`src/rtl/tea_dispatch_ctrl.sv`:
```
// Round-robin dispatcher for a bank of iterative TEA decryptor cores.
// Blocks go out to cores in rotation; plaintext comes back strictly in input order.
module tea_dispatch_ctrl #(
  parameter int N_CORES = 4,
  parameter int PW      = $clog2(N_CORES)
) (
  input  logic                   clk,
  input  logic                   rst,
  input  logic                   ena,
  input  logic                   in_valid,
  output logic                   in_ready,
  input  logic [63:0]            in_data,
  output logic [N_CORES-1:0]     core_start,
  output logic [63:0]            core_data,
  input  logic [N_CORES-1:0]     core_done,
  input  logic [64*N_CORES-1:0]  core_out,
  output logic                   out_valid,
  input  logic                   out_ready,
  output logic [63:0]            out_data,
  output logic [PW:0]            in_flight,
  output logic                   err
);

  typedef enum logic [1:0] {
    S_IDLE = 2'd0,
    S_BUSY = 2'd1,
    S_FULL = 2'd2
  } slot_e;

  slot_e              r_slot [N_CORES];
  logic [63:0]        r_res  [N_CORES];
  logic [PW-1:0]      r_wr_ptr;
  logic [PW-1:0]      r_rd_ptr;
  logic [PW:0]        r_in_flight;
  logic [N_CORES-1:0] r_core_start;
  logic [63:0]        r_core_data;
  logic               r_err;

  logic               w_accept;
  logic               w_release;
  logic [N_CORES-1:0] w_start_onehot;

  // Handshake outputs depend only on registered slot state; no same-cycle bypass.
  assign in_ready  = ena & (r_slot[r_wr_ptr] == S_IDLE);
  assign out_valid = ena & (r_slot[r_rd_ptr] == S_FULL);
  assign out_data  = r_res[r_rd_ptr];

  assign w_accept       = in_valid & in_ready;
  assign w_release      = out_valid & out_ready;
  assign w_start_onehot = {{(N_CORES-1){1'b0}}, 1'b1} << r_wr_ptr;

  assign core_start = r_core_start;
  assign core_data  = r_core_data;
  assign in_flight  = r_in_flight;
  assign err        = r_err;

  always_ff @(posedge clk or negedge rst) begin
    if (!rst) begin
      // NOTE: the result registers are reset because their contents are visible
      // on out_data; a small register file like this costs little to clear.
      for (int i = 0; i < N_CORES; i++) begin
        r_slot[i] <= S_IDLE;
        r_res[i]  <= '0;
      end
      r_wr_ptr     <= '0;
      r_rd_ptr     <= '0;
      r_in_flight  <= '0;
      r_core_start <= '0;
      r_core_data  <= '0;
      r_err        <= 1'b0;
    end else begin
      // NOTE: non-blocking assignments throughout, so every slot update below
      // reads the state from before this edge regardless of statement order.
      r_core_start <= w_accept ? w_start_onehot : '0;
      if (w_accept) begin
        r_core_data <= in_data;
      end

      // Done capture runs independently of ena; a done on a non-BUSY slot is a protocol error.
      for (int i = 0; i < N_CORES; i++) begin
        if (core_done[i]) begin
          if (r_slot[i] == S_BUSY) begin
            r_res[i]  <= core_out[64*i +: 64];
            r_slot[i] <= S_FULL;
          end else begin
            r_err <= 1'b1;
          end
        end
      end

      if (w_accept) begin
        r_slot[r_wr_ptr] <= S_BUSY;
        r_wr_ptr         <= r_wr_ptr + 1'b1;
      end

      // Accept needs IDLE and release needs FULL, so both never hit one slot together.
      if (w_release) begin
        r_slot[r_rd_ptr] <= S_IDLE;
        r_rd_ptr         <= r_rd_ptr + 1'b1;
      end

      case ({w_accept, w_release})
        2'b10:   r_in_flight <= r_in_flight + 1'b1;
        2'b01:   r_in_flight <= r_in_flight - 1'b1;
        default: r_in_flight <= r_in_flight;
      endcase
    end
  end

endmodule

```
`config.mk`:
```
export PLATFORM = ihp-sg13g2
export DESIGN_NAME = tea_dispatch_ctrl
export DESIGN_NICKNAME = d
export VERILOG_FILES = /design/src/rtl/tea_dispatch_ctrl.sv
export SDC_FILE = /design/constraint.sdc
export NUM_CORES = 1
export LEC_CHECK = 0
export BUFFER_PORTS_ARGS = -buffer_cell sg13g2_buf_2
export CAP_MARGIN = 15
export CELL_PAD_IN_SITES_DETAIL_PLACEMENT = 2
export CELL_PAD_IN_SITES_GLOBAL_PLACEMENT = 2
export CORE_UTILIZATION = 35
export CTS_BUF_LIST = sg13g2_buf_16
export DETAILED_ROUTE_END_ITERATION = 7
export PLACE_DENSITY = 0.86
export SYNTH_ARGS = -nofsm -noshare
export SYNTH_HDL_FRONTEND = slang
export SYNTH_SLANG_ARGS = --single-unit
```
`constraint.sdc`:
```
create_clock -name clk -period 3.65 [get_ports clk]
set_input_delay 0.365 -clock clk [delete_from_list [all_inputs] [get_ports clk]]
set_output_delay 0.365 -clock clk [all_outputs]
set_load 0.02 [all_outputs]
```
Word-level counts from Yosys, hierarchy flattened
Cells that the tools add are included.
{"block": "classes", "bitwise": 11, "n_shift": 1, "addsub": 4, "eq_ne": 7, "reduce_logical": 8, "n_lt_le_gt_ge": 4, "n_mux": 33}
{"operator": "binary-select mux 64 bit (select 2 bit)", "count": 1}
{"operator": "2-to-1 mux 64 bit", "count": 2}
{"operator": "2-to-1 mux 2 bit", "count": 14}
{"operator": "2-to-1 mux 8 bit", "count": 2}
{"operator": "equality test 2 x 1 -> 1 bit (second input constant)", "count": 5}
{"operator": "AND 8 bit", "count": 1}
{"operator": "binary-select mux 2 bit (select 2 bit)", "count": 2}
{"operator": "demux 2 bit (select 2 bit)", "count": 2}
{"operator": "2-to-1 mux 1 bit", "count": 8}
{"operator": "NOT 8 bit", "count": 1}
{"operator": "AND reduction 2 bit", "count": 4}
{"operator": "greater-or-equal comparator 3 bit (second input constant)", "count": 2}
{"operator": "less-than comparator 3 x 1 -> 1 bit (second input constant)", "count": 2}
{"operator": "NOT 2 -> 3 bit", "count": 2}
{"operator": "one-hot mux 3 bit (2 select lines)", "count": 1}
{"operator": "adder 2 x 1 -> 2 bit (second input constant)", "count": 2}
{"operator": "AND 1 bit", "count": 4}
{"operator": "AND 4 bit", "count": 1}
{"operator": "equality test 2 bit (second input constant)", "count": 2}
{"operator": "2-to-1 mux 4 bit", "count": 1}
{"operator": "NOT 4 bit", "count": 1}
{"operator": "bitwise OR 4 bit", "count": 1}
{"operator": "<< shifter 1 x 2 -> 4 bit (first input constant)", "count": 1}
{"operator": "adder 3 x 1 -> 3 bit (second input constant)", "count": 1}
{"operator": "4 further kinds", "count": 5}
{"block": "word_totals", "wordCells": 82, "inputBits": 329, "reg_bits": 340}

Depth between registers and ports, before layout
Gate-level depths: netlist (run 1).
{"block": "logic_depth", "depth_word": 10, "ltp_mapped": 9, "mapped_depth_nobuf": 5}

Least setup slack after synthesis (run 1)
OpenSTA, ideal clock, no wires.
{"block": "synth_timing", "path_type": "register -> output", "from": "reg r_rd_ptr[1]", "to": "out out_data[46]", "n_path_buf": 3, "required_time_ns": 3.285, "setup_slack_ns": 2.327, "t_arrival_ns": 0.958, "stages_incl_launch_ff": 5, "cell_sequence": "dfrbpq_1 > buf_2 > buf_2 > buf_4 > mux4_1"}
{"block": "synth_between", "elab_chain_cells": 4}
{"item": "start, declared", "line_no": "33", "text": "logic [PW-1:0] r_rd_ptr;"}
{"item": "start signal, assigned", "line_no": "99", "text": "r_rd_ptr <= r_rd_ptr + 1'b1;"}
{"item": "NOT 2 -> 3 bit (implied by the code)", "line_no": "46", "text": "assign out_data = r_res[r_rd_ptr];"}
{"item": "binary-select mux 64 bit (select 2 bit)", "line_no": "46"}
{"item": "2-to-1 mux 64 bit (implied by the code) (2 in series)", "line_no": "46"}
{"item": "end, declared", "line_no": "19", "text": "output logic [63:0] out_data,"}
Every way passes these cells. The select of a mux whose other input is x is not followed.

Worst setup path in the final report (run 1)
{"block": "layout_timing", "from": "reg r_rd_ptr[0]", "to": "out out_data[2]"}
Same word-level chain as after synthesis.

==> flow_summary_export.csv, run 1 <==
group,metric,value,unit
outcome,status,"completed",
yosys,seq_area_frac_synth,62.86,%
yosys,syn-cell-area,26500,µm²
floorplan,rows,72,
floorplan,die-area,96190,µm²
critical_path,setup.worst_path.start_class,"flop",
sta,fmax,437.8,MHz
sta,min_period,2.284,ns
grt,grt_pass1_vias,11024,
drt,ant_nets,0,
grt,grt_use_metal2,24.32,%
power_and_ir_drop,power_density,492.9,nW/µm²
sta,hold_ws,0.2795,ns
sta,rsz0062_at_grt,"false",
critical_path,crit_chain,"buf_1 -> buf_1 -> buf_1 -> buf_1 -> mux4_1 -> buf_2",
floorplan,die_w,310.2,µm
finish,finalNonFillerCells,1451,
critical_path,slowest_stage,"buf_1",
yosys,yosys.area.top_type,"dfrbpq_1",
power_and_ir_drop,switching_share,24.19,%
yosys,synth_area_leaders,"dfrbpq_1 63%, mux2_1 22%, mux4_1 9.3%, buf_2 0.96%, buf_8 0.80%",
power_and_ir_drop,p_int,12.50,mW
yosys,synth_warnings,1,
critical_path,critPathCaptureType,"output port",
placed_design,port-buffer-count,466,
yosys,avgSynthCellArea,30.85,µm²
yosys,ys_seq_elements,340,
cts,clock_path_buffers,3,
sta,relSlewSlack,69.16,%
cts,ctsHoldBuffers,0,
cts,cts.sinks,340,
placed_design,dp_hpwl,55940,µm
grt,grt-ovfl-total,0,
critical_path,crit_buf_inv,5,
finish,drive_gt1_share,37.28,%
cts,post-cts-setup-buffers,0,
drt,drtIter0Drc,536,
grt,grt_start_max_net_pins,9,
sta,fanout_violations,0,
grt,grt_pass1_wl,99530,µm
critical_path,cp.required,3.28,ns
power_and_ir_drop,leakagePower,2843,nW
critical_path,critical-path-top-delay-family,"buffers and inverters",
placed_design,gp_congestion,0.5794,
power_and_ir_drop,power_frac_clock,20.6,%
yosys,netlist_instances,859,
floorplan,ioPinCount,467,
yosys,yosysTopAreaCellShare,62.86,%
finish,area_growth,26.27,%
cts,cts_tree,"done",
sta,maxSlewViolCount,0,
hold_path,hp-class,"input port to flop",
yosys,synth_top_cells_by_count,"340 x dfrbpq_1, 318 x mux2_1, 65 x mux4_1",
power_and_ir_drop,power.switching,3.989,mW
critical_path,crit_type,"flop to output port",
finish,multi_input_area,8990,µm²
sta,finalSetupViolCount,0,
cts,h-tree-depth,3,
grt,grt_use_total,9.212,%
drt,num_vias,9698,
power_and_ir_drop,ir_drop,0.007672,V
finish,stdcell_area,33460,µm²
drt,wl_per_cell,47.85,µm
placed_design,placed_area,30860,µm²
finish,nNetsFinal,1776,
cts,root_buffer,"buf_16",
finish,n_fill_cell,4345,
yosys,synth.most_common_cell,"dfrbpq_1",
floorplan,tap_cells,0,
run,cap_viol_max_count,0,
sta,hold_viol,0,
sta,finalCritPeriodShare,62.58,%
cts,cts_resized,0,
floorplan,coreArea,74720,µm²
drt,vias_per_cell,6.684,
critical_path,crit_path_max_fanout,8,
finish,antenna-diode-count,0,
yosys,ys.flop_type,"dfrbpq_1",
sta,fin_skew,0.005518,ns
grt,grt_util_metal3,13.48,%
critical_path,arrival,1.92,ns
yosys,synth_fp_nets,1188,
cts,cts_buffers,52,
drt,drt-total-wl,69430,µm
sta,worst_slew_pin_slew,0.7734,ns
placed_design,dp_cells,1393,
power_and_ir_drop,power.share.combinational,29.0,%
critical_path,crit_path_frequent_cell,"buf_1",
drt,drc,0,
finish,regArea,16660,µm²
power_and_ir_drop,pwr-share-seq,50.4,%
sta,totalNegativeSetupSlack,0,ns
floorplan,die_h,310.2,µm
drt,drt_first_pass_iters,4,
grt,grt_busiest_layer,"Metal2",
cts,clk_latency,0.28,ns
critical_path,critPathMaxStageDelay,0.29,ns
cts,clk_pin_slew_worst_paths,0.03,ns
grt,antenna_found_initial,0,
yosys,ys_types,33,
grt,metal4_usage,0.1801,%
floorplan,initial_core_util,35.46,%
==> path summary, 6_finish.rpt <==
kind,start,end,slack [ns],depth (start not counted)
max in group asynchronous,rst,r_res[255],2.20,5
min in group asynchronous,rst,r_res[79],0.58,2
min,in_data[57],core_data[57],0.28,2
max,r_rd_ptr[0],out_data[2],1.37,6
min reg2reg,in_flight[2],in_flight[2],0.28,1
max reg2reg,r_slot[4],core_data[4],1.81,7
==> sequential cells by signal, indices dropped and copies added, names as in the netlist <==
| signal | count |
|---|---|
| r_res | 256 |
| in_flight | 3 |
| r_slot | 8 |
| err | 1 |
| r_rd_ptr | 2 |
| r_wr_ptr | 2 |
| core_data | 64 |
| core_start | 4 |
==> worst register-to-register path, delay by kind of cell, from the launching register on <==
kind / cells / stage delay [ns]
flops: 1 / 0.22
simple gates: 2 / 0.32
buf+inv: 3 / 0.70
mux: 2 / 0.50
==> power by group through the flow <==
stage / Combinational (mW) / Sequential, mW / Clock [mW]
6_report: 4.79 / 8.31 / 3.40
3_5_place_dp: 4.80 / 8.33 / 0
4_1_cts: 4.85 / 8.32 / 3.41
2_1_floorplan: 3.13 / 8.24 / 0
3_3_place_gp: 4.68 / 8.27 / 0
5_1_grt: 5.10 / 8.46 / 3.55
==> kinds of logic (layout without fill, tap and decap cells) <==
family,after synthesis,count (layout),synth area share (%)
mux,388,388,31.50
flops,340,340,62.86
buf+inv,68,660,3.211
simple gates,39,39,1.356
compound gates,18,18,0.7452
xor+xnor,6,6,0.3287
==> final cells by class <==
type	instances	share of cell area [%]
clock buffers	57	7.727
clock inverters	1	0.03254
inverters	7	0.1301
multi-input cells	451	26.87
flip-flops and latches	340	49.78
repair buffers	595	15.46
==> through the flow <==
step | total power, mW | setup WS, ns | utilization, %
after floorplan | 11.36 | 2.327 | -
after global placement | 12.95 | 1.714 | 41.30
after detailed placement | 13.13 | 1.641 | 41.30
after CTS | 16.58 | 1.283 | 44.78
after global routing | 17.11 | 1.168 | 44.78
final | 16.49 | 1.366 | 44.78
==> layout by cell type, fill, tap and decap left out <==
master and instances:
buf_16 57, nand2_1 8, nor2b_1 4, mux2_1 318, xor2_1 2, a21oi_1 3
and2_1 3, inv_1 6, nor2_2 2, xnor2_1 4, nand3b_1 1, nor2b_2 1
mux2_2 5, o21ai_1 2, a22oi_1 8, nor3_1 2, and2_2 2, inv_4 2
buf_1 124, and4_1 1, nor2_1 4, nand2b_1 3, and3_2 1, mux4_1 65
buf_2 471, dfrbpq_1 340, nand3_1 5, and3_1 1, or2_1 1, a21o_1 4
a221oi_1 1
==> routing by layer <==
layer / routed length (µm) / part of all wire (%)
Metal5: 0 / 0
Metal4: 1277 / 1.8
Metal3: 28320 / 41
Metal2: 39830 / 57
Note: power is estimated with default switching activity, not from simulation.
==> run 2: changes to the inputs <==
- ABC_AREA: not set -> 1
- CORE_UTILIZATION: 35 -> 33
- PLACE_DENSITY: 0.86 -> 0.88
- clock period: 3.65 -> 1.8 ns (I/O delays scaled with it)
==> run 2 against run 1 <==
Clock-buffer cell count stayed put. Combinational power grew 93%. First-iteration DRC count is 1.1% lower. Synthesized cell count up 20%. Final area grew 0.44%. Hold slack got worse by 0.19 ns. Clock skew is 0.0023 ns higher. Area after synthesis fell by 2.5%. Die area up 3.0%. Final cell count increased by 16%. Global-route usage increased by 0.56 points. Via count increased by 12%. Largest power group unchanged.
==> flow_summary_export.csv, run 2 <==
group,metric,value,unit
outcome,status,"completed",
finish,finalNonFillerCells,1676,
grt,grt_start_max_net_pins,9,
grt,grt_pass1_wl,107500,µm
yosys,synth_fp_nets,1360,
placed_design,dp_hpwl,61510,µm
grt,grt_use_total,9.773,%
power_and_ir_drop,power.share.combinational,28.0,%
drt,num_vias,10905,
critical_path,startpoint,"r_rd_ptr[1]",
yosys,seq_area_frac_synth,64.47,%
finish,top_register,"r_res",
yosys,ys_seq_elements,340,
cts,h-tree-depth,3,
drt,ant_nets,0,
power_and_ir_drop,ir_drop,0.02753,V
cts,clock_path_buffers,3,
sta,maxSlewViolCount,0,
finish,largest_reg_flops,256,
finish,final_cell_mix,"492 x buf_2, 339 x dfrbpq_1, 320 x mux2_1",
power_and_ir_drop,pwr-share-seq,50.8,%
power_and_ir_drop,p_int,24.20,mW
power_and_ir_drop,power.switching,8.710,mW
grt,grt_pass1_vias,12432,
placed_design,port-buffer-count,466,
cts,root_buffer,"buf_16",
yosys,ys.flop_type,"dfrbpq_1",
power_and_ir_drop,switching_share,26.46,%
drt,vias_per_cell,6.507,
floorplan,tap_cells,0,
floorplan,coreArea,77090,µm²
yosys,synth.most_common_cell,"dfrbpq_1",
floorplan,initial_core_util,33.52,%
placed_design,dp_cells,1615,
cts,cts_tree,"done",
yosys,avgSynthCellArea,25.07,µm²
power_and_ir_drop,leakagePower,2962,nW
floorplan,die_h,314.8,µm
power_and_ir_drop,power_density,979.5,nW/µm²
sta,worst_slew_pin_slew,0.3588,ns
sta,finalCritPeriodShare,90.58,%
cts,clk_pin_slew_worst_paths,0.03,ns
drt,drt_first_pass_iters,4,
yosys,synth_top_cells_by_count,"340 x dfrbpq_1, 320 x mux2_1, 132 x a22oi_1",
drt,wl_per_cell,45.85,µm
placed_design,gp_congestion,0.5673,
sta,rsz0062_at_grt,"false",
yosys,synth_area_leaders,"dfrbpq_1 64%, mux2_1 22%, a22oi_1 5.5%, nand2_1 2.4%, buf_1 1.5%",
critical_path,crit_end,"out_data[10]",
sta,totalNegativeSetupSlack,0,ns
drt,drt-total-wl,76850,µm
finish,drive_gt1_share,34.01,%
power_and_ir_drop,power_frac_clock,21.2,%
sta,min_period,1.630,ns
floorplan,rows,73,
sta,fanout_violations,0,
cts,clk_latency,0.28,ns
finish,n_fill_cell,4684,
critical_path,setup.worst_path.start_class,"flop",
yosys,ys_types,23,
sta,finalSetupViolCount,0,
sta,fmax,613.3,MHz
critical_path,r2r_end,"in_flight[0]",
floorplan,die_w,314.8,µm
finish,antenna-diode-count,0,
run,cap_viol_max_count,0,
sta,hold_ws,0.09168,ns
cts,cts.sinks,340,
critical_path,cp.required,1.62,ns
hold_path,hp-class,"input port to flop",
yosys,synth_warnings,1,
sta,fin_skew,0.007797,ns
cts,cts_buffers,52,
critical_path,crit_type,"flop to output port",
yosys,yosysTopAreaCellShare,64.47,%
sta,relSlewSlack,85.69,%
yosys,yosys.area.top_type,"dfrbpq_1",
finish,area_growth,30.04,%
grt,grt-ovfl-total,0,
floorplan,die-area,99120,µm²
drt,drtIter0Drc,530,
yosys,syn-cell-area,25840,µm²
floorplan,ioPinCount,467,
critical_path,crit_path_max_fanout,6,
sta,hold_viol,0,
cts,ctsHoldBuffers,0,
drt,drc,0,
yosys,netlist_instances,1031,
critical_path,r2r_cells,10,
grt,antenna_found_initial,0,
critical_path,arrival,1.45,ns
finish,nNetsFinal,2001,
critical_path,critPathCaptureType,"output port",
hold_path,holdPathStages,2,
critical_path,reg2reg_from,"r_rd_ptr[1]",
finish,final_common_cell,"buf_2",
critical_path,reg2reg_slack,0.34,ns
-- run 2: cell types whose count changed after synthesis, sizes merged, moves of 2 or more --
cell / change
mux4: -65
nor2b: -3
nand3: +5
inv: +17
mux2: -3
and2: -5
buf: +8
nor2: +12
and3: -2
a22oi: +124
nand2: +79
o21ai: +10
-- run 2: layer usage --
layer,vias up,routed length [µm],track usage (%)
Metal5,-,0,0
Metal4,0,1245,0.09460
Metal3,124,33410,15.41
Metal2,5474,42190,24.42
Metal1,5307,-,-
-- run 2: worst max-delay path: stages, from the launching register on --
cell,delay (ns)
dfrbpq_1,0.25
inv_2,0.08
nor2_2,0.15
buf_2,0.16
buf_1,0.18
a22oi_1,0.14
nand2_1,0.08
buf_2,0.12
-- run 2: kinds of logic (layout without fill, tap and decap cells) --
kind of cell              after synthesis  after routing  share of synthesized area (%)
AOI/OAI and AO/OA                     150            150                          6.231
xor gates and xnor gates                5              5                         0.2809
buffers and inverters                  93            738                          2.851
DFF                                   340            340                          64.47
muxes                                 320            320                          22.47
and+or+nand+nor                       123            123                          3.701
-- run 2: area by class of cell --
type / count / area [µm²] / area share [%]
Sequential cell: 340 / 16660 / 49.57
Multi-Input combinational cell: 598 / 8450 / 25.14
Timing Repair Buffer: 656 / 5764 / 17.15
Clock buffer: 57 / 2586 / 7.694
Inverter: 24 / 137.9 / 0.4103
Clock inverter: 1 / 10.89 / 0.03239
-- run 2: power groups by stage --
stage / combinational [mW] / sequential (mW) / clock (mW)
after floorplan: 5.10 / 16.6 / 0
after global placement: 8.85 / 16.6 / 0
after detailed placement: 9.12 / 16.8 / 0
after CTS: 9.28 / 16.7 / 7.01
after global routing: 9.94 / 17.0 / 7.27
final: 9.23 / 16.7 / 6.96
-- run 2: how the worst min path moves through the flow --
stage	from	endpoint	slack, ns
2_1_floorplan	rst	core_data[0]	0.28
3_3_place_gp	core_data[34]	core_data[34]	0.31
3_5_place_dp	core_data[54]	core_data[54]	0.31
4_1_cts	in_data[63]	core_data[63]	0.04
5_1_grt	in_data[63]	core_data[63]	0.04
6_report	core_out[81]	r_res[145]	0.09
-- run 2: timing repair --
action,in CTS,in global routing
endpoints found under the setup margin,7,13
setup buffers,3,0
resized for setup,0,6
pin swaps,1,0
-- run 2: metrics by stage --
step / worst slack, ns / instance area, µm² / power (mW) / utilization [%]
2_1_floorplan: 0.5672 / 25840 / 21.73 / -
3_3_place_gp: 0.3763 / 30960 / 25.49 / 40.16
5_1_grt: 0.01729 / 33610 / 34.21 / 43.60
4_1_cts: 0.05599 / 33590 / 33.03 / 43.58
3_5_place_dp: 0.3195 / 30970 / 25.89 / 40.17
6_report: 0.1696 / 33610 / 32.92 / 43.60
==> run 3: changes to the inputs <==
- ABC_AREA: 1 -> not set
- CORE_UTILIZATION: 33 -> 35
- PLACE_DENSITY: 0.88 -> 0.89
==> run 3 against run 2 <==
Clock-buffer cell count unchanged. Non-clock buffer count is 42 lower. Die area shrank 3.0%. Final cell count shrank 12%. Via count down 11%. Worst setup slack got worse by 0.025 ns. Clock power decreased by 0.6%. Power rose by 2.1%. Final area grew 0.56%. Combinational power increased by 6.7%. Clock skew up 0.00059 ns. Critical path depth down 3.
==> flow_summary_export.csv, run 3 (synthesis results as in run 1) <==
group,metric,value,unit
cts,root_buffer,"buf_16",
floorplan,die_w,310.2,µm
finish,top_register,"r_res",
critical_path,critPathCaptureType,"output port",
floorplan,ioPinCount,467,
power_and_ir_drop,power_density,994.4,nW/µm²
placed_design,gp_congestion,0.5784,
sta,min_period,1.655,ns
drt,wl_per_cell,47.99,µm
cts,clock_path_buffers,3,
finish,antenna-diode-count,0,
cts,post-cts-setup-buffers,0,
drt,num_vias,9683,
grt,grt_pass1_vias,11056,
placed_design,placed_area,31200,µm²
finish,nNetsFinal,1795,
sta,hold_ws,0.09220,ns
finish,final_common_cell,"buf_2",
cts,clk_latency,0.28,ns
placed_design,dp_hpwl,56120,µm
floorplan,coreArea,74720,µm²
finish,final_cell_mix,"484 x buf_2, 340 x dfrbpq_1, 318 x mux2_1",
grt,metal4_usage,0.1230,%
run,cap_viol_max_count,0,
finish,largest_reg_flops,256,
sta,finalSetupViolCount,0,
cts,ctsHoldBuffers,0,
finish,drive_gt1_share,38.71,%
drt,vias_per_cell,6.587,
finish,stdcell_area,33790,µm²
finish,area_growth,27.53,%
sta,rsz0062_at_grt,"false",
sta,finalCritPeriodShare,91.95,%
drt,drt_first_pass_iters,4,
floorplan,tap_cells,0,
critical_path,setup.worst_path.start_class,"flop",
sta,fanout_violations,0,
power_and_ir_drop,leakagePower,2826,nW
critical_path,cp.required,1.62,ns
cts,cts_tree,"done",
critical_path,crit_type,"flop to output port",
grt,grt_util_metal3,13.68,%
floorplan,rows,72,
drt,drc,0,
drt,drtIter0Drc,495,
floorplan,die-area,96190,µm²
sta,worst_slew_pin_slew,0.5695,ns
sta,hold_viol,0,
sta,fin_skew,0.008387,ns
drt,drt-total-wl,70540,µm
placed_design,port-buffer-count,466,
drt,ant_nets,0,
sta,maxSlewViolCount,0,
critical_path,crit_path_max_fanout,8,
cts,cts_buffers,52,
power_and_ir_drop,ir_drop,0.01395,V
grt,grt_pass1_wl,100800,µm
floorplan,initial_core_util,35.46,%
outcome,status,"completed",
grt,grt_busiest_layer,"Metal2",
cts,h-tree-depth,3,
grt,antenna_found_initial,0,
cts,cts.sinks,340,
hold_path,hp-class,"input port to flop",
sta,fmax,604.2,MHz
grt,grt_start_max_net_pins,9,
cts,cts_resized,0,
grt,grt_use_metal2,24.83,%
critical_path,arrival,1.48,ns
cts,clk_pin_slew_worst_paths,0.03,ns
grt,grt_use_total,9.369,%
floorplan,die_h,310.2,µm
sta,relSlewSlack,77.29,%
grt,grt-ovfl-total,0,
sta,totalNegativeSetupSlack,0,ns
[run 3: cell types whose count changed in the layout (fill, tap and decap cells not counted), moves of 5 or more]
cell     change
a22oi_1    -124
nand2_1     -79
mux4_1      +65
buf_1       -40
inv_1       -14
nor2_1      -10
o21ai_1     -10
buf_2        -8
mux2_2       +5
nand3_1      -5
[run 3: final cells by class]
cell class | count | area, µm²
Clock buffer | 57 | 2586
Clock inverter | 1 | 10.89
Fill cell | 4352 | 40930
Inverter | 7 | 43.55
Multi-Input combinational cell | 451 | 8990
Sequential cell | 340 | 16660
Timing Repair Buffer | 614 | 5507
[run 3: per-layer routing]
layer | part of all wire [%] | wire (µm) | vias to the layer above
Metal1 | - | - | 4735
Metal4 | 1.3 | 940 | 0
Metal2 | 58 | 40970 | 4860
Metal5 | 0 | 0 | -
Metal3 | 41 | 28630 | 88
[run 3: path summary, 6_finish.rpt]
path	startpoint	to	slack [ns]	cells after the start
min in group asynchronous	rst	r_res[103]	0.18	1
max in group asynchronous	rst	core_data[5]	0.94	4
worst max-delay path	r_rd_ptr[0]	out_data[0]	0.14	4
worst min-delay path	in_data[17]	core_data[17]	0.09	2
worst min register to register	in_flight[2]	in_flight[2]	0.29	1
worst max register to register	r_slot[7]	r_res[198]	0.33	5
[run 3: where the power goes]
part	internal (mW)	total, mW	switching [mW]
Combinational	5.46	9.85	4.40
Sequential	15.4	16.8	1.47
Clock	4.61	6.92	2.31
[run 3: through the flow]
step / utilization (%) / total power [mW] / instances / setup slack [ns]
after floorplan: - / 23.04 / 859 / 0.6592
after global placement: 41.75 / 26.34 / 1412 / 0.3021
after detailed placement: 41.75 / 26.72 / 1412 / 0.2741
after CTS: 45.22 / 33.78 / 1470 / 0.04484
after global routing: 45.22 / 34.86 / 1470 / 0.008226
final: 45.22 / 33.61 / 1470 / 0.1449
[run 3: critical path: stages, from the launching register on]
cell,delay [ns]
dfrbpq_1,0.24
buf_1,0.29
buf_1,0.33
mux4_1,0.21
buf_2,0.12
